$ cat src/rtl/control_unit_if.sv
// control_unit_if: instruction input and all datapath control outputs of
// control_unit, bundled for connection between sequencer and datapath.
interface control_unit_if;
  logic [31:0] IR;
  logic        e_PC;
  logic        incPC;
  logic        e_IR;
  logic        e_Y;
  logic        e_Z;
  logic        e_MDR;
  logic        e_MAR;
  logic        e_RA;
  logic        ram_read;
  logic        ram_write;
  logic        MDR_read;
  logic [3:0]  ALU_op;
  logic [4:0]  BusDataSelect;
  logic        Gra;
  logic        Grb;
  logic        Grc;
  logic        e_Rin;
  logic        e_Rout;
  logic        BAout;
  logic        imm_sel;
  logic        run;

  // Sequencer side: reads IR, drives every control line.
  modport master (
    input  IR,
    output e_PC, incPC, e_IR, e_Y, e_Z, e_MDR, e_MAR, e_RA,
    output ram_read, ram_write, MDR_read, ALU_op, BusDataSelect,
    output Gra, Grb, Grc, e_Rin, e_Rout, BAout, imm_sel, run
  );

  // Datapath side: supplies IR, consumes the control lines.
  modport slave (
    output IR,
    input  e_PC, incPC, e_IR, e_Y, e_Z, e_MDR, e_MAR, e_RA,
    input  ram_read, ram_write, MDR_read, ALU_op, BusDataSelect,
    input  Gra, Grb, Grc, e_Rin, e_Rout, BAout, imm_sel, run
  );
endinterface

$ cat src/rtl/control_unit.sv
// control_unit: hardwired sequencer for fetch and a Mini SRC subset.
// Optional macro CU_JUMP_EN enables jr/jal; without it those opcodes act as nop.
// RAM_WAIT (0..3) idle cycles follow each MAR load before the RAM strobe.
module control_unit #(
  parameter int unsigned RAM_WAIT = 1
) (
  input  logic           clock,
  input  logic           clear,
  control_unit_if.master bus
);

  typedef enum logic [4:0] {
    S_RST, S_F0, S_FW, S_F1, S_F1W, S_F2, S_T3,
    S_ALU4, S_ALU5, S_IMM4, S_IMM5, S_MEM5,
    S_LDW, S_LD6, S_LD6W, S_LD7,
    S_ST6, S_STW, S_ST7,
`ifdef CU_JUMP_EN
    S_JAL4,
`endif
    S_HALT
  } state_t;

  localparam logic [4:0] OP_LD   = 5'b00000;
  localparam logic [4:0] OP_LDI  = 5'b00001;
  localparam logic [4:0] OP_ST   = 5'b00010;
  localparam logic [4:0] OP_ADDI = 5'b01100;
  localparam logic [4:0] OP_HALT = 5'b11011;
`ifdef CU_JUMP_EN
  localparam logic [4:0] OP_JR   = 5'b10101;
  localparam logic [4:0] OP_JAL  = 5'b10110;
`endif

  localparam logic [4:0] SEL_PC  = 5'b10100;
  localparam logic [4:0] SEL_MDR = 5'b10101;
  localparam logic [4:0] SEL_Z   = 5'b10011;

  localparam bit         SKIP_WAIT = (RAM_WAIT == 0);
  // Counter loads RAM_WAIT-1 so the wait state lasts exactly RAM_WAIT cycles.
  localparam logic [1:0] WAIT_LOAD = SKIP_WAIT ? 2'd0 : 2'(RAM_WAIT - 1);

  state_t     state, next_state;
  logic [4:0] op_q;
  logic [1:0] wait_cnt;
  logic [4:0] opcode;
  logic       is_alu;
  logic       unused_ir;

  assign opcode    = bus.IR[31:27];
  assign is_alu    = (opcode >= 5'b00011) && (opcode <= 5'b01010);
  assign unused_ir = ^bus.IR[26:0];

  // State register; clear forces RST without waiting for a clock.
  always_ff @(posedge clock or negedge clear) begin
    if (!clear) state <= S_RST;
    else        state <= next_state;
  end

  // Opcode captured during T3 so later execute states ignore IR changes.
  always_ff @(posedge clock or negedge clear) begin
    if (!clear)              op_q <= '0;
    else if (state == S_T3)  op_q <= opcode;
  end

  // Wait counter: reload on entry to a wait state, count down while waiting.
  always_ff @(posedge clock or negedge clear) begin
    if (!clear) begin
      wait_cnt <= '0;
    end else if ((next_state != state) &&
                 ((next_state == S_FW) || (next_state == S_LDW) || (next_state == S_STW))) begin
      wait_cnt <= WAIT_LOAD;
    end else if (wait_cnt != 2'd0) begin
      wait_cnt <= wait_cnt - 2'd1;
    end
  end

  // Next-state decode.
  always_comb begin
    next_state = state;
    case (state)
      S_RST:  next_state = S_F0;
      S_F0:   next_state = SKIP_WAIT ? S_F1 : S_FW;
      S_FW:   next_state = (wait_cnt == 2'd0) ? S_F1 : S_FW;
      S_F1:   next_state = S_F1W;
      S_F1W:  next_state = S_F2;
      S_F2:   next_state = S_T3;
      S_T3: begin
        if (is_alu) begin
          next_state = S_ALU4;
        end else begin
          case (opcode)
            OP_LD, OP_LDI, OP_ST, OP_ADDI: next_state = S_IMM4;
`ifdef CU_JUMP_EN
            OP_JAL:                        next_state = S_JAL4;
`endif
            OP_HALT:                       next_state = S_HALT;
            default:                       next_state = S_F0;
          endcase
        end
      end
      S_ALU4: next_state = S_ALU5;
      S_ALU5: next_state = S_F0;
      S_IMM4: next_state = ((op_q == OP_LD) || (op_q == OP_ST)) ? S_MEM5 : S_IMM5;
      S_IMM5: next_state = S_F0;
      S_MEM5: begin
        if (op_q == OP_ST) next_state = S_ST6;
        else               next_state = SKIP_WAIT ? S_LD6 : S_LDW;
      end
      S_LDW:  next_state = (wait_cnt == 2'd0) ? S_LD6 : S_LDW;
      S_LD6:  next_state = S_LD6W;
      S_LD6W: next_state = S_LD7;
      S_LD7:  next_state = S_F0;
      S_ST6:  next_state = SKIP_WAIT ? S_ST7 : S_STW;
      S_STW:  next_state = (wait_cnt == 2'd0) ? S_ST7 : S_STW;
      S_ST7:  next_state = S_F0;
`ifdef CU_JUMP_EN
      S_JAL4: next_state = S_F0;
`endif
      S_HALT: next_state = S_HALT;
      default: next_state = S_RST;
    endcase
  end

  // Output decode; T3 also looks at the freshly loaded IR since IR only
  // becomes valid in that state.
  always_comb begin
    bus.e_PC          = 1'b0;
    bus.incPC         = 1'b0;
    bus.e_IR          = 1'b0;
    bus.e_Y           = 1'b0;
    bus.e_Z           = 1'b0;
    bus.e_MDR         = 1'b0;
    bus.e_MAR         = 1'b0;
    bus.e_RA          = 1'b0;
    bus.ram_read      = 1'b0;
    bus.ram_write     = 1'b0;
    bus.MDR_read      = 1'b0;
    bus.ALU_op        = 4'b0000;
    bus.BusDataSelect = 5'b00000;
    bus.Gra           = 1'b0;
    bus.Grb           = 1'b0;
    bus.Grc           = 1'b0;
    bus.e_Rin         = 1'b0;
    bus.e_Rout        = 1'b0;
    bus.BAout         = 1'b0;
    bus.imm_sel       = 1'b0;
    bus.run           = (state != S_RST) && (state != S_HALT);
    case (state)
      S_F0: begin
        bus.BusDataSelect = SEL_PC;
        bus.e_MAR         = 1'b1;
        bus.incPC         = 1'b1;
      end
      S_F1:  bus.ram_read = 1'b1;
      S_F1W: begin
        bus.MDR_read = 1'b1;
        bus.e_MDR    = 1'b1;
      end
      S_F2: begin
        bus.BusDataSelect = SEL_MDR;
        bus.e_IR          = 1'b1;
      end
      S_T3: begin
        if (is_alu) begin
          bus.Grb    = 1'b1;
          bus.e_Rout = 1'b1;
          bus.e_Y    = 1'b1;
        end else begin
          case (opcode)
            OP_LD, OP_LDI, OP_ST: begin
              bus.Grb   = 1'b1;
              bus.BAout = 1'b1;
              bus.e_Y   = 1'b1;
            end
            OP_ADDI: begin
              bus.Grb    = 1'b1;
              bus.e_Rout = 1'b1;
              bus.e_Y    = 1'b1;
            end
`ifdef CU_JUMP_EN
            OP_JR: begin
              bus.Gra    = 1'b1;
              bus.e_Rout = 1'b1;
              bus.e_PC   = 1'b1;
            end
            OP_JAL: begin
              bus.BusDataSelect = SEL_PC;
              bus.e_RA          = 1'b1;
            end
`endif
            default: ;
          endcase
        end
      end
      S_ALU4: begin
        bus.Grc    = 1'b1;
        bus.e_Rout = 1'b1;
        bus.ALU_op = op_q[3:0];
        bus.e_Z    = 1'b1;
      end
      S_ALU5, S_IMM5: begin
        bus.BusDataSelect = SEL_Z;
        bus.Gra           = 1'b1;
        bus.e_Rin         = 1'b1;
      end
      S_IMM4: begin
        bus.imm_sel = 1'b1;
        bus.ALU_op  = 4'b0011;
        bus.e_Z     = 1'b1;
      end
      S_MEM5: begin
        bus.BusDataSelect = SEL_Z;
        bus.e_MAR         = 1'b1;
      end
      S_LD6:  bus.ram_read = 1'b1;
      S_LD6W: begin
        bus.MDR_read = 1'b1;
        bus.e_MDR    = 1'b1;
      end
      S_LD7: begin
        bus.BusDataSelect = SEL_MDR;
        bus.Gra           = 1'b1;
        bus.e_Rin         = 1'b1;
      end
      S_ST6: begin
        bus.Gra    = 1'b1;
        bus.e_Rout = 1'b1;
        bus.e_MDR  = 1'b1;
      end
      S_ST7: bus.ram_write = 1'b1;
`ifdef CU_JUMP_EN
      S_JAL4: begin
        bus.Gra    = 1'b1;
        bus.e_Rout = 1'b1;
        bus.e_PC   = 1'b1;
      end
`endif
      default: ;
    endcase
  end

endmodule

$ cat src/flat_wrapper.sv
// flat-port wrapper written by rule: the top's interface ports become plain ports
module control_unit_flat 
#(
  parameter int unsigned RAM_WAIT = 1
)
  (clock, clear, bus_IR, bus_e_PC, bus_incPC, bus_e_IR, bus_e_Y, bus_e_Z, bus_e_MDR, bus_e_MAR, bus_e_RA, bus_ram_read, bus_ram_write, bus_MDR_read, bus_ALU_op, bus_BusDataSelect, bus_Gra, bus_Grb, bus_Grc, bus_e_Rin, bus_e_Rout, bus_BAout, bus_imm_sel, bus_run);
  control_unit_if bus_i ();
  input  logic clock;
  input  logic clear;
  input wire logic [$bits(bus_i.IR)-1:0] bus_IR;
  output wire logic [$bits(bus_i.e_PC)-1:0] bus_e_PC;
  output wire logic [$bits(bus_i.incPC)-1:0] bus_incPC;
  output wire logic [$bits(bus_i.e_IR)-1:0] bus_e_IR;
  output wire logic [$bits(bus_i.e_Y)-1:0] bus_e_Y;
  output wire logic [$bits(bus_i.e_Z)-1:0] bus_e_Z;
  output wire logic [$bits(bus_i.e_MDR)-1:0] bus_e_MDR;
  output wire logic [$bits(bus_i.e_MAR)-1:0] bus_e_MAR;
  output wire logic [$bits(bus_i.e_RA)-1:0] bus_e_RA;
  output wire logic [$bits(bus_i.ram_read)-1:0] bus_ram_read;
  output wire logic [$bits(bus_i.ram_write)-1:0] bus_ram_write;
  output wire logic [$bits(bus_i.MDR_read)-1:0] bus_MDR_read;
  output wire logic [$bits(bus_i.ALU_op)-1:0] bus_ALU_op;
  output wire logic [$bits(bus_i.BusDataSelect)-1:0] bus_BusDataSelect;
  output wire logic [$bits(bus_i.Gra)-1:0] bus_Gra;
  output wire logic [$bits(bus_i.Grb)-1:0] bus_Grb;
  output wire logic [$bits(bus_i.Grc)-1:0] bus_Grc;
  output wire logic [$bits(bus_i.e_Rin)-1:0] bus_e_Rin;
  output wire logic [$bits(bus_i.e_Rout)-1:0] bus_e_Rout;
  output wire logic [$bits(bus_i.BAout)-1:0] bus_BAout;
  output wire logic [$bits(bus_i.imm_sel)-1:0] bus_imm_sel;
  output wire logic [$bits(bus_i.run)-1:0] bus_run;
  assign bus_i.IR = bus_IR;
  assign bus_e_PC = bus_i.e_PC;
  assign bus_incPC = bus_i.incPC;
  assign bus_e_IR = bus_i.e_IR;
  assign bus_e_Y = bus_i.e_Y;
  assign bus_e_Z = bus_i.e_Z;
  assign bus_e_MDR = bus_i.e_MDR;
  assign bus_e_MAR = bus_i.e_MAR;
  assign bus_e_RA = bus_i.e_RA;
  assign bus_ram_read = bus_i.ram_read;
  assign bus_ram_write = bus_i.ram_write;
  assign bus_MDR_read = bus_i.MDR_read;
  assign bus_ALU_op = bus_i.ALU_op;
  assign bus_BusDataSelect = bus_i.BusDataSelect;
  assign bus_Gra = bus_i.Gra;
  assign bus_Grb = bus_i.Grb;
  assign bus_Grc = bus_i.Grc;
  assign bus_e_Rin = bus_i.e_Rin;
  assign bus_e_Rout = bus_i.e_Rout;
  assign bus_BAout = bus_i.BAout;
  assign bus_imm_sel = bus_i.imm_sel;
  assign bus_run = bus_i.run;
  control_unit #(.RAM_WAIT(RAM_WAIT)) u_core (.clock(clock), .clear(clear), .bus(bus_i));
endmodule
$ cat config.mk
export PLATFORM = ihp-sg13g2
export DESIGN_NAME = control_unit_flat
export DESIGN_NICKNAME = d
export VERILOG_FILES = /design/src/rtl/control_unit_if.sv /design/src/rtl/control_unit.sv /design/src/flat_wrapper.sv
export SDC_FILE = /design/constraint.sdc
export NUM_CORES = 1
export LEC_CHECK = 0
export ABC_CLOCK_PERIOD_IN_PS = 1300
export BUFFER_PORTS_ARGS = -buffer_cell sg13g2_buf_2
export CAP_MARGIN = 20
export CORE_UTILIZATION = 38
export CTS_CLUSTER_SIZE = 7
export DETAILED_ROUTE_END_ITERATION = 16
export PLACE_DENSITY_LB_ADDON = 0.12
export SLEW_MARGIN = 20
export SYNTH_ARGS = -nofsm -noshare
export SYNTH_HDL_FRONTEND = slang
export SYNTH_SLANG_ARGS = --single-unit
$ cat constraint.sdc
create_clock -name clock -period 1.3 [get_ports clock]
set_clock_uncertainty 0.2 [all_clocks]
set_input_delay 0.065 -clock clock [delete_from_list [all_inputs] [get_ports clock]]
set_output_delay 0.065 -clock clock [all_outputs]
set_load 0.005 [all_outputs]
==> metrics list, run 1 <==
- Timing would allow up to 0.6854 GHz.
- Layout Area Growth over Synthesis: 50.74%
* Setup slack after layout: -158.9 ps
* Worst min-delay path endpoint: u_core.wait_cnt[1]
* Fin crit period: 1459 ps
- The number of global-route vias before repair came to 1,603.
* Slowest library cell on the worst path: sg13g2_dfrbpq_2
- Die X-Extent: 111.4 µm
- Row Count: 19
- Final period util: 1.122
- Input and output buffers added on the ports amount to 31.
- Clock latency of the later-clocked register in the worst-skew pair: 170 ps
- Number of max-fanout violations in the final report: 0
* Iter 0 DRT Violations: 136
- Leaving out fill and tap cells, the most frequent cell in the layout is sg13g2_buf_1.
* Post-placement cell area: 2923 µm²
- Crit path capture type: flip-flop
- In this run the count of I/O pins placed on the die edge is 62.
- In this run the vertical extent of the chip is 111.4 µm.
- Clock-pin slew reported for the worst setup and hold paths after clock tree synthesis: 40 ps
- After synthesis the cells add up to 2221 µm².
- Walking the worst path, the cells encountered are buf_4 > nor2b_1 > and4_1 > a21oi_1 > nand4_1 > xnor2_1 > nand4_1 > a21oi_1.
- After synthesis, the netlist uses 32 different library cells.
- Ratio of total power to cell area: 806.6 nW/µm²
- In this design, the stage delay of the slowest critical-path cell is 230 ps.
* Residual DRC: 0
- In this run the clock root is driven by a sg13g2_buf_4.
- For this run, the detailed router's first-pass iteration total came to 4.
- Count of maximum capacitance violations: 0
* Wire length after detailed routing: 6132 µm
* Worst relative slew slack: 0.9137
- Along the worst hold path, the cell count comes to 2.
- Together, buffers and inverters on the worst path number 1.
- Data on the critical path is required at its endpoint by 1140 ps.
- The die covers 12,420 µm².
- The run finished, with violations left.
- Gr usage total: 0.06755
- Clock tree from TritonCTS: done
- Reg-to-reg critical path startpoint: u_core.state[1]
- Average footprint of a synthesized cell: 12.69 µm²
* First-pass GRT wire length: 9792 µm
- The core region is 5447 µm².
* Final non-filler cell area: 3348 µm²
- The worst setup path is launched from a flip-flop.
- Family with the most delay on the worst path: simple AND/OR/NAND/NOR gates
* Worst slew pin tran: 216.3 ps
* Biggest fanout along the worst timing path: 7
- The endpoint identified for the worst register-to-register timing path is u_core.wait_cnt[1].
- The share of the Yosys chip area taken by registers is 0.2647.
* Routed length on Metal3: 2469 µm
- Gate count of the mapped netlist: 175
- Final count of hold timing violations: 0
* Number of buffers inserted during clock tree synthesis: 3
- By startpoint and endpoint, the worst setup path is classified as reg -> reg.
- Largest net degree at the start of global routing: 9
- The final-report max-slew violation count came to 0.
- Summed over all layers, the global routing overflow is 0.
- Number of cell instances on the worst register-to-register path: 8
* Count of vias placed by the detailed router: 1,633
- Reg-to-reg setup timing slack: -160 ps
* Net total in the final layout: 319
- Final RePlAce weighted congestion: 0.5633
* Vias per cell: 5.770
- Worst hold start: u_core.wait_cnt[0]
- Once detail routing completed, the nets flagged for antenna violations numbered 0.
- Wire length on Metal2: 3337 µm
- The analysis attributes to cell leakage a power of 151.6 nW.
- Maximum clock insertion buffer count: 2
- Setup repair after global routing could not meet its margin everywhere.
- For this configuration, the core starts out at a cell density of 0.4077.
* Ys flop type: sg13g2_dfrbpq_1
* Sum of net half-perimeters after detailed placement: 4854 µm
* Antenna violations before repair: 0
- Average wire per cell in the routed design: 21.67 µm
* Peak supply drop: 6557 µV
- After filler insertion, the fill cell instance count of the layout stands at 313.
* Final core occ: 0.6146
* Failing checks: negative setup slack
- Type of the tightest min-delay check: reg -> reg
- In this run the number of H-tree levels came out at 1.
- In the final layout, the share of cells above drive strength 1 is 0.3110.
- Summed over all nets, wire length on Metal4 after detailed routing comes to 326 µm.
- Antenna diodes: 0
- For the worst setup path, the data arrival time is 1300 ps.
- Yosys Warn Count: 1
- Clk sink count: 12
* Number of register bits inferred by synthesis: 12
* Most frequent cells in the layout: sg13g2_buf_1 (57), sg13g2_buf_2 (47), sg13g2_nand2_1 (11), sg13g2_o21ai_1 (11), sg13g2_nor2_1 (10)
* Tap Cells: 0
* Number of endpoints failing setup at the final stage: 11
worst register-to-register path, stage delays in order, from the launching register on:
cell	delay [ps]
sg13g2_dfrbpq_2	230
sg13g2_buf_4	120
sg13g2_nor2b_1	50
sg13g2_and4_1	110
sg13g2_a21oi_1	110
sg13g2_nand4_1	160
sg13g2_xnor2_1	110
sg13g2_nand4_1	140
sg13g2_a21oi_1	100
sequential cells by signal, summed over array words and instances (netlist names):
signal	flops
u_core.state	5
u_core.wait_cnt	2
u_core.op_q	5
per-layer routing:
metal	track usage	part of all wire	vias to the layer above
Metal1	-	-	829
Metal2	0.1855	0.54	730
Metal5	0	0	-
Metal4	0	0.053	0
Metal3	0.09633	0.40	74
synth_stat cells, drive strengths merged, types with 7 or more instances:
cell / count / share of area
nand3: 8 / 0.033
or2: 10 / 0.041
a21oi: 13 / 0.056
nor2: 17 / 0.056
nor3: 7 / 0.032
nor2b: 7 / 0.029
nand2: 11 / 0.036
dfrbpq: 12 / 0.26
buf: 16 / 0.076
and2: 8 / 0.033
nand2b: 10 / 0.043
o21ai: 11 / 0.045
metrics by stage:
step	power, mW	TNS (ps)	setup slack [ps]	std cells	hold WS, ps
3_5_place_dp	2.259	-342.8	-143.8	264	73.21
6_report	2.700	-663.5	-158.9	283	104.5
5_1_grt	2.901	-1825	-287.9	283	128.4
3_3_place_gp	2.239	-310.0	-151.9	264	77.14
4_1_cts	2.531	-912.3	-129.9	280	108.9
2_1_floorplan	1.627	-112.6	-56.32	177	-37.99
report_power, final:
group / internal, mW / switching (mW)
Combinational: 0.917 / 0.836
Sequential: 0.701 / 0.0924
Clock: 0.0847 / 0.0691
Total: 1.70 / 0.997
final cells by class:
cell class | count | area (µm²) | area share
inverters | 5 | 29.03 | 0.008672
repair buffers | 119 | 1145 | 0.3420
flip-flops and latches | 12 | 598.8 | 0.1789
clock buffers | 3 | 43.55 | 0.01301
multi-input cells | 141 | 1510 | 0.4509
tie cells | 3 | 21.77 | 0.006504
kinds of logic (layout without fill, tap and decap cells):
| logic type | after synthesis | count (layout) | share of synthesized area |
|---|---|---|---|
| flops | 12 | 12 | 0.2647 |
| mux | 5 | 5 | 0.04085 |
| compound gates | 36 | 36 | 0.1666 |
| simple gates | 95 | 95 | 0.4036 |
| xor+xnor | 5 | 5 | 0.03268 |
| buf+inv | 21 | 127 | 0.08824 |
| other cells | 1 | 3 | 0.003268 |
how the worst max path moves through the flow:
stage | from | end | slack (ps) | depth (start not counted)
global placement | u_core.state[3] | u_core.wait_cnt[1] | -150 | 7
detailed placement | u_core.state[4] | u_core.wait_cnt[0] | -140 | 7
floorplan | u_core.state[4] | u_core.wait_cnt[0] | -60 | 9
CTS | u_core.op_q[0] | u_core.wait_cnt[0] | -130 | 8
global route | u_core.state[1] | u_core.wait_cnt[1] | -290 | 8
finish | u_core.state[1] | u_core.wait_cnt[1] | -160 | 8
repair_timing:
action,CTS,global route
hold buffers,6,0
gates cloned,0,0
setup buffers,7,8
gates resized for setup,21,24
setup endpoints to repair,21,29
endpoints found under the hold margin,9,0
pin swaps,4,21
Note: power is estimated with default switching activity, not from simulation.
==> run 2, diff against run 1 <==
--- a/config.mk
+++ b/config.mk
@@ -8,10 +8,13 @@
 export ABC_CLOCK_PERIOD_IN_PS = 1300
 export BUFFER_PORTS_ARGS = -buffer_cell sg13g2_buf_2
 export CAP_MARGIN = 20
+export CORE_MARGIN = 22
 export CORE_UTILIZATION = 38
+export CTS_BUF_LIST = sg13g2_buf_16
 export CTS_CLUSTER_SIZE = 7
 export DETAILED_ROUTE_END_ITERATION = 16
 export PLACE_DENSITY_LB_ADDON = 0.12
+export SETUP_SLACK_MARGIN = 0.2
 export SLEW_MARGIN = 20
 export SYNTH_ARGS = -nofsm -noshare
 export SYNTH_HDL_FRONTEND = slang
==> metrics list, run 2 (synthesized netlist as in run 1, its figures left out) <==
- Maximum clock insertion buffer count: 2 (unchanged)
* Most frequent cells in the layout: sg13g2_buf_1 (65), sg13g2_buf_2 (51), sg13g2_buf_8 (18) (was sg13g2_buf_1 (57), sg13g2_buf_2 (47), sg13g2_nand2_1 (11), sg13g2_o21ai_1 (11), sg13g2_nor2_1 (10))
- The final hold violation count is 0 (unchanged).
* Final ANT Viol Nets: 0 (unchanged)
* Die X-Extent: 120.4 µm (was 111.4 µm)
* Worst slew pin tran: 219.7 ps (was 216.3 ps)
* Leakage power figure: 154.3 nW (was 151.6 nW)
- Max Slew Vio Count: 0 (unchanged)
* Metal3 track demand over resource: 0.09769 (was 0.09633)
- The fmax came to 0.6619 GHz (was 0.6854 GHz).
- Biggest registers after layout: u_core.op_q: 5 flops, u_core.state: 5 flops, u_core.wait_cnt: 2 flops (unchanged).
- Required time of the worst setup path: 1100 ps (was 1140 ps)
- The kind of end point of the critical path is a flip-flop (unchanged).
* Worst relative slew slack: 0.9124 (was 0.9137)
* Non-filler instance count after layout: 303 (was 283)
- First-pass GRT wire length: 10,430 µm (was 9792 µm)
- Status: finished, violations left (unchanged).
- The number of diodes came to 0 (unchanged).
- The wire length per cell is 23.84 µm (was 21.67 µm).
* Setup repair after global routing missed its margin: yes (unchanged)
- The number of top-level pins is 62 (unchanged).
- Vias per cell: 5.677 (was 5.770)
- Clock latency of the later-clocked register in the worst-skew pair: 120 ps (was 170 ps)
- Buffer type at the clock tree root: sg13g2_buf_16 (was sg13g2_buf_4)
- Gr usage total: 0.06500 (was 0.06755)
* Vertical die dimension: 120.4 µm (was 111.4 µm)
- The count of buffers inserted at the top-level ports was 31 (unchanged).
- The number of cells in the design after placement was 268 (was 264).
- The synthesis-to-layout area growth came to 73.04% (was 50.74%).
- Clock-pin slew reported for the worst setup and hold paths after clock tree synthesis: 20 ps (was 40 ps)
- The max capacitance violation total was 0 (unchanged).
* Final sum of negative setup slack: -2228 ps (was -663.5 ps)
- The share of cells above drive strength 1 came to 0.3729 (was 0.3110).
- Number of global-route vias before repair: 1,641 (was 1,603)
- Class of the most critical setup path: reg -> reg (unchanged)
- The most used routing layer was Metal2 (unchanged).
- Part of the power in combinational logic: 0.644 (was 0.649)
* Total power after layout: 3.536 mW (was 2.700 mW)
* Biggest fanout along the worst timing path: 8 (was 7)
- Largest net degree at the start of global routing: 9 (unchanged)
- Switching fraction of total power: 0.3416 (was 0.3693)
- The site row count was 20 (was 19).
- The overflow left after global routing is 0 (unchanged).
- Placeable core area: 5770 µm² (was 5447 µm²)
* Signal arrival time at the worst endpoint: 1310 ps (was 1300 ps)
- The DRC marker count from the first detailed-route iteration came to 171 (was 136).
- Number of detailed-routing iterations run before antenna repair: 4 (unchanged)
- Number of max-fanout violations in the final report: 0 (unchanged)
* Wire length after detailed routing: 7224 µm (was 6132 µm)
* Metal2 usage: 0.1721 (was 0.1855)
- The tap cell instance count was 0 (unchanged).
- The total number of vias came to 1,720 (was 1,633).
- Failing checks: negative setup slack (unchanged)
- Commonest non-fill, non-tap cell in the layout: sg13g2_buf_1 (unchanged)
- H-tree Lvls: 1 (unchanged)
- Antenna violations before repair: 0 (unchanged)
- Final-layout fill cell count: 300 (was 313)
- Sequential share of power: 0.229 (was 0.294)
- The classification of the worst-slack hold path is in -> reg (was reg -> reg).
* Clock tree from TritonCTS: done (unchanged)
* Final period util: 1.162 (was 1.122)
* Final RePlAce weighted congestion: 0.5184 (was 0.5633)
- The die outline area is 14,510 µm² (was 12,420 µm²).
- The end-of-flow core utilization is 0.6660 (was 0.6146).
- Residual DRC: 0 (unchanged)
- Clk sink count: 12 (unchanged)
* Number of endpoints failing setup at the final stage: 18 (was 11)
- Number of buffers inserted during clock tree synthesis: 3 (unchanged)
* Clock network fraction of design power: 0.128 (was 0.057)
- Sum of net half-perimeters after detailed placement: 5127 µm (was 4854 µm)
* Switch Pwr: 1.208 mW (was 997.1 µW)
* GR Util Metal4: 0 (unchanged)
* Cell-internal power: 2.328 mW (was 1.703 mW)
* Peak supply drop: 11,290 µV (was 6557 µV)
* Fin crit period: 1511 ps (was 1459 ps)
- The final layout net count was 339 (was 319).
* Ratio of total power to cell area: 920.1 nW/µm² (was 806.6 nW/µm²)
- Setup slack after layout: -210.8 ps (was -158.9 ps)
- Initial cell density of the core: 0.3849 (was 0.4077)
- Category of the worst setup path launch point: flip-flop (unchanged)
## run 2: path summary, 6_finish.rpt
| kind | start | end | slack (ps) | depth (start not counted) |
|---|---|---|---|---|
| worst max-delay path | u_core.state[2] | u_core.wait_cnt[0] | -210 | 8 |
| worst min-delay path | bus_IR[30] | u_core.op_q[3] | 6 | 2 |
| worst max register to register | u_core.state[2] | u_core.wait_cnt[0] | -210 | 8 |
| worst min register to register | u_core.wait_cnt[1] | u_core.wait_cnt[1] | 90 | 2 |
| max in group asynchronous | clear | u_core.wait_cnt[0] | 290 | 3 |
| min in group asynchronous | clear | u_core.op_q[1] | 320 | 2 |
## run 2: area by class of cell
type | count | area, µm² | share of cell area
inverter | 5 | 34.47 | 0.008971
clock buffer | 3 | 136.1 | 0.03541
multi-input combinational | 141 | 1555 | 0.4046
sequential | 12 | 596.9 | 0.1553
tie | 3 | 21.77 | 0.005666
timing repair buffer | 139 | 1499 | 0.3900
## run 2: power groups by stage
| stage | clock network [mW] | registers (mW) | logic, mW |
|---|---|---|---|
| 2_1_floorplan | 0 | 0.735 | 0.895 |
| 3_3_place_gp | 0 | 0.775 | 1.46 |
| 3_5_place_dp | 0 | 0.777 | 1.47 |
| 4_1_cts | 0.457 | 0.793 | 1.84 |
| 5_1_grt | 0.467 | 0.821 | 2.44 |
| 6_report | 0.451 | 0.809 | 2.28 |
## run 2: per-layer routing
metal   part of all wire  routed length [µm]
Metal5                 0                   0
Metal4             0.040                 292
Metal3              0.41                2947
Metal2              0.55                3984
## run 2: critical path, cell delays in order (launching register included)
cell             delay, ps
sg13g2_dfrbpq_2        250
sg13g2_nand3b_1        180
sg13g2_nor3_2          180
sg13g2_o21ai_1         100
sg13g2_and3_1          110
sg13g2_buf_2            90
sg13g2_a22oi_1         120
sg13g2_nor2_2           70
sg13g2_a21oi_1          70
## run 2: stage by stage
step                worst slack, ps  instance area (µm²)  hold WS, ps
finish                       -210.8                 3843        5.914
global route                 -327.4                 3843        12.34
CTS                          -139.2                 3511        2.728
detailed placement           -204.1                 2936        86.05
global placement             -166.5                 2936        86.74
floorplan                    -56.32                 2257       -37.99
## run 2: what timing repair did
item	4_1_cts	5_1_grt
setup buffers	16	13
endpoints found under the hold margin	7	0
pin swaps	17	18
resized for setup	49	37
setup endpoints to repair	37	37
hold buffers	3	0
==> run 3, diff against run 2 <==
--- a/config.mk
+++ b/config.mk
@@ -13,6 +13,7 @@
 export CTS_BUF_LIST = sg13g2_buf_16
 export CTS_CLUSTER_SIZE = 7
 export DETAILED_ROUTE_END_ITERATION = 16
+export MAX_ROUTING_LAYER = Metal4
 export PLACE_DENSITY_LB_ADDON = 0.12
 export SETUP_SLACK_MARGIN = 0.2
 export SLEW_MARGIN = 20
==> metrics list, run 3 (synthesized netlist as in run 1, its figures left out) <==
- The peak fanout along the critical path is 5 (was 8).
- H-tree Lvls: 1 (unchanged)
* Crit path capture type: flip-flop (unchanged)
* Number of buffers inserted during clock tree synthesis: 3 (unchanged)
* Clock tree from TritonCTS: done (unchanged)
- Net total in the final layout: 332 (was 339)
- Setup repair after global routing missed its margin: yes (unchanged)
- Commonest non-fill, non-tap cell in the layout: sg13g2_buf_1 (unchanged)
* Placeable core area: 5770 µm² (unchanged)
- The slew at the pin with the worst max-slew slack was 220.1 ps (was 219.7 ps).
- Count of maximum capacitance violations: 0 (unchanged)
- The total number of vias is 1,617 (was 1,720).
* Peak supply drop: 14,660 µV (was 11,290 µV)
- The die outline area was 14,510 µm² (unchanged).
* Class of the most critical setup path: reg -> reg (unchanged)
- Part of the power in combinational logic: 0.624 (was 0.644)
- Most Crowded Layer GR: Metal2 (unchanged)
* Required time of the worst setup path: 1100 ps (about the same)
- Total overflow reported by the global router: 0 (unchanged)
- Final core occ: 0.6384 (was 0.6660)
* Largest net degree at the start of global routing: 9 (unchanged)
- The relative contribution of sequential cells to total power came to 0.240 (was 0.229).
- Biggest registers after layout: u_core.op_q: 5 flops, u_core.state: 5 flops, u_core.wait_cnt: 2 flops (unchanged).
- Layout Area Growth over Synthesis: 65.85% (was 73.04%)
- The final clock period utilization by the worst path is 1.134 (was 1.162).
- Average wire per cell in the routed design: 22.74 µm (was 23.84 µm)
* Non-filler instance count after layout: 296 (was 303)
- The classification of the worst-slack hold path is in -> reg (unchanged).
- The first-pass iteration count of the detailed router is 4 (unchanged).
- The power share of the clock group was 0.136 (was 0.128).
* Maximum clock insertion buffer count: 2 (unchanged)
* Port Buf Inserts: 31 (unchanged)
- The slowest library cell on the worst path was sg13g2_dfrbpq_2 (unchanged).
- Category of the worst setup path launch point: flip-flop (unchanged)
- Antenna diodes: 0 (unchanged)
- Post-placement cell area: 2936 µm² (unchanged)
- Worst-case setup slack after placement: -204.1 ps (unchanged)
- Ratio of total power to cell area: 906.0 nW/µm² (was 920.1 nW/µm²)
- The buffer type at the clock tree root was sg13g2_buf_16 (unchanged).
- Switching fraction of total power: 0.3426 (was 0.3416)
- The headroom to the max-slew limit is 0.9122 (was 0.9124).
- The number of cells traversed by the worst hold path was 2 (unchanged).
- Number of endpoints failing setup at the final stage: 18 (unchanged)
- The kind of cell with the highest combined delay on the critical path was simple AND/OR/NAND/NOR gates (unchanged).
- Max Slew Vio Count: 0 (unchanged)
- The number of max-fanout violations in the final report is 0 (unchanged).
* Combined buffer and inverter count along the critical path: 2 (was 1)
- Leakage power figure: 158.6 nW (was 154.3 nW)
* Signal arrival time at the worst endpoint: 1270 ps (was 1310 ps)
* Final sum of negative setup slack: -1583 ps (was -2228 ps)
- The wire length of the first global-routing pass was 10,450 µm (was 10,430 µm).
- Status: finished, violations left (unchanged).
- The wire length after detailed routing is 6732 µm (was 7224 µm).
- The worst slack on hold paths was 4.804 ps (was 5.914 ps).
- The die boundary width is 120.4 µm (unchanged).
- The tap cell instance count came to 0 (unchanged).
- Logic depth of the worst setup path including buffers: 8 (unchanged)
* Vias per cell: 5.463 (was 5.677)
- The net switching power was 1.143 mW (was 1.208 mW).
- Antenna violations before repair: 0 (unchanged)
- The die height was 120.4 µm (unchanged).
* Iter 0 DRT Violations: 124 (was 171)
- Fmax: 0.6786 GHz (was 0.6619 GHz)
- Final non-filler cell area: 3683 µm² (was 3843 µm²)
- The count of antenna-violating nets left after detailed routing came to 0 (unchanged).
* Cell-internal power: 2.194 mW (was 2.328 mW)
* Final count of hold timing violations: 0 (unchanged)
- Number of cell instances on the worst register-to-register path: 8 (unchanged)
- Metal3 track demand over resource: 0.09719 (was 0.09769)
- Row Count: 20 (unchanged)
* Fraction of final layout cells with drive strength greater than 1: 0.3547 (was 0.3729)
* Clock-pin slew reported for the worst setup and hold paths after clock tree synthesis: 20 ps (about the same)
- CP max stage delay: 220 ps (was 250 ps)
* Residual DRC: 0 (unchanged)
* Fin crit period: 1474 ps (was 1511 ps)
- The clock sink count was 12 (unchanged).
* Final RePlAce weighted congestion: 0.6417 (was 0.5184)
* Initial cell density of the core: 0.3849 (unchanged)
- Most frequent cells in the layout: sg13g2_buf_1 (63), sg13g2_buf_2 (52), sg13g2_buf_8 (12) (was sg13g2_buf_1 (65), sg13g2_buf_2 (51), sg13g2_buf_8 (18)).
- Metal2 usage: 0.1724 (was 0.1721)
* Clock latency of the later-clocked register in the worst-skew pair: 120 ps (about the same)
* Failing checks: negative setup slack (unchanged)
* Number of top-level design ports: 62 (unchanged)
* Total power after layout: 3.337 mW (was 3.536 mW)
* Crit-path cells: or2_1 > buf_1 > or4_1 > buf_1 > and2_1 > a22oi_1 > nor2_2 > a21oi_1 (was nand3b_1 > nor3_2 > o21ai_1 > and3_1 > buf_2 > a22oi_1 > nor2_2 > a21oi_1)
- The sum of net half-perimeters after detailed placement is 5127 µm (unchanged).
- The number of global-route vias before repair was 1,648 (was 1,641).
- Cell occurring most often along the worst timing path: sg13g2_buf_1
* Setup slack after layout: -173.6 ps (was -210.8 ps)
- The global-route Metal4 utilization came to 0 (unchanged).
- The overall global routing resource usage is 0.09063 (was 0.06500).
* Dpl cells: 268 (unchanged)
## run 3: changes by cell type in the layout (fill, tap and decap cells not counted), sizes merged
cell,before,now
buf,139,132
## run 3: final timing paths
path                               startpoint            endpoint  slack [ps]
max                           u_core.state[0]  u_core.wait_cnt[0]        -170
min                                bus_IR[30]      u_core.op_q[3]           5
max reg2reg                   u_core.state[0]  u_core.wait_cnt[0]        -170
min reg2reg                u_core.wait_cnt[1]  u_core.wait_cnt[1]         100
max in group asynchronous               clear  u_core.wait_cnt[0]         290
min in group asynchronous               clear      u_core.op_q[1]         320
## run 3: layer usage
metal,routed length [µm],part of all wire
Metal2,3749,0.56
Metal3,2806,0.42
Metal4,175,0.026
Metal5,0,0
## run 3: area by class of cell
class                   instances  area [µm²]
fillers                       319        2087
multi-input cells             141        1546
repair buffers                132        1352
flip-flops and latches         12       596.9
clock buffers                   3       136.1
inverters                       5       30.84
tie cells                       3       21.77
## run 3: repair_timing
action,in CTS,in global routing
hold buffers,3,0
gates resized for setup,49,22
setup buffers,16,6
setup endpoints to repair,37,37
endpoints found under the hold margin,7,0
pin swaps,17,12
## run 3: power by group through the flow
| stage | Combinational, mW | Sequential [mW] | Clock, mW |
|---|---|---|---|
| finish | 2.08 | 0.801 | 0.453 |
| global route | 2.26 | 0.815 | 0.467 |
| CTS | 1.84 | 0.793 | 0.457 |
| detailed placement | 1.47 | 0.777 | 0 |
| global placement | 1.46 | 0.775 | 0 |
| floorplan | 0.895 | 0.735 | 0 |
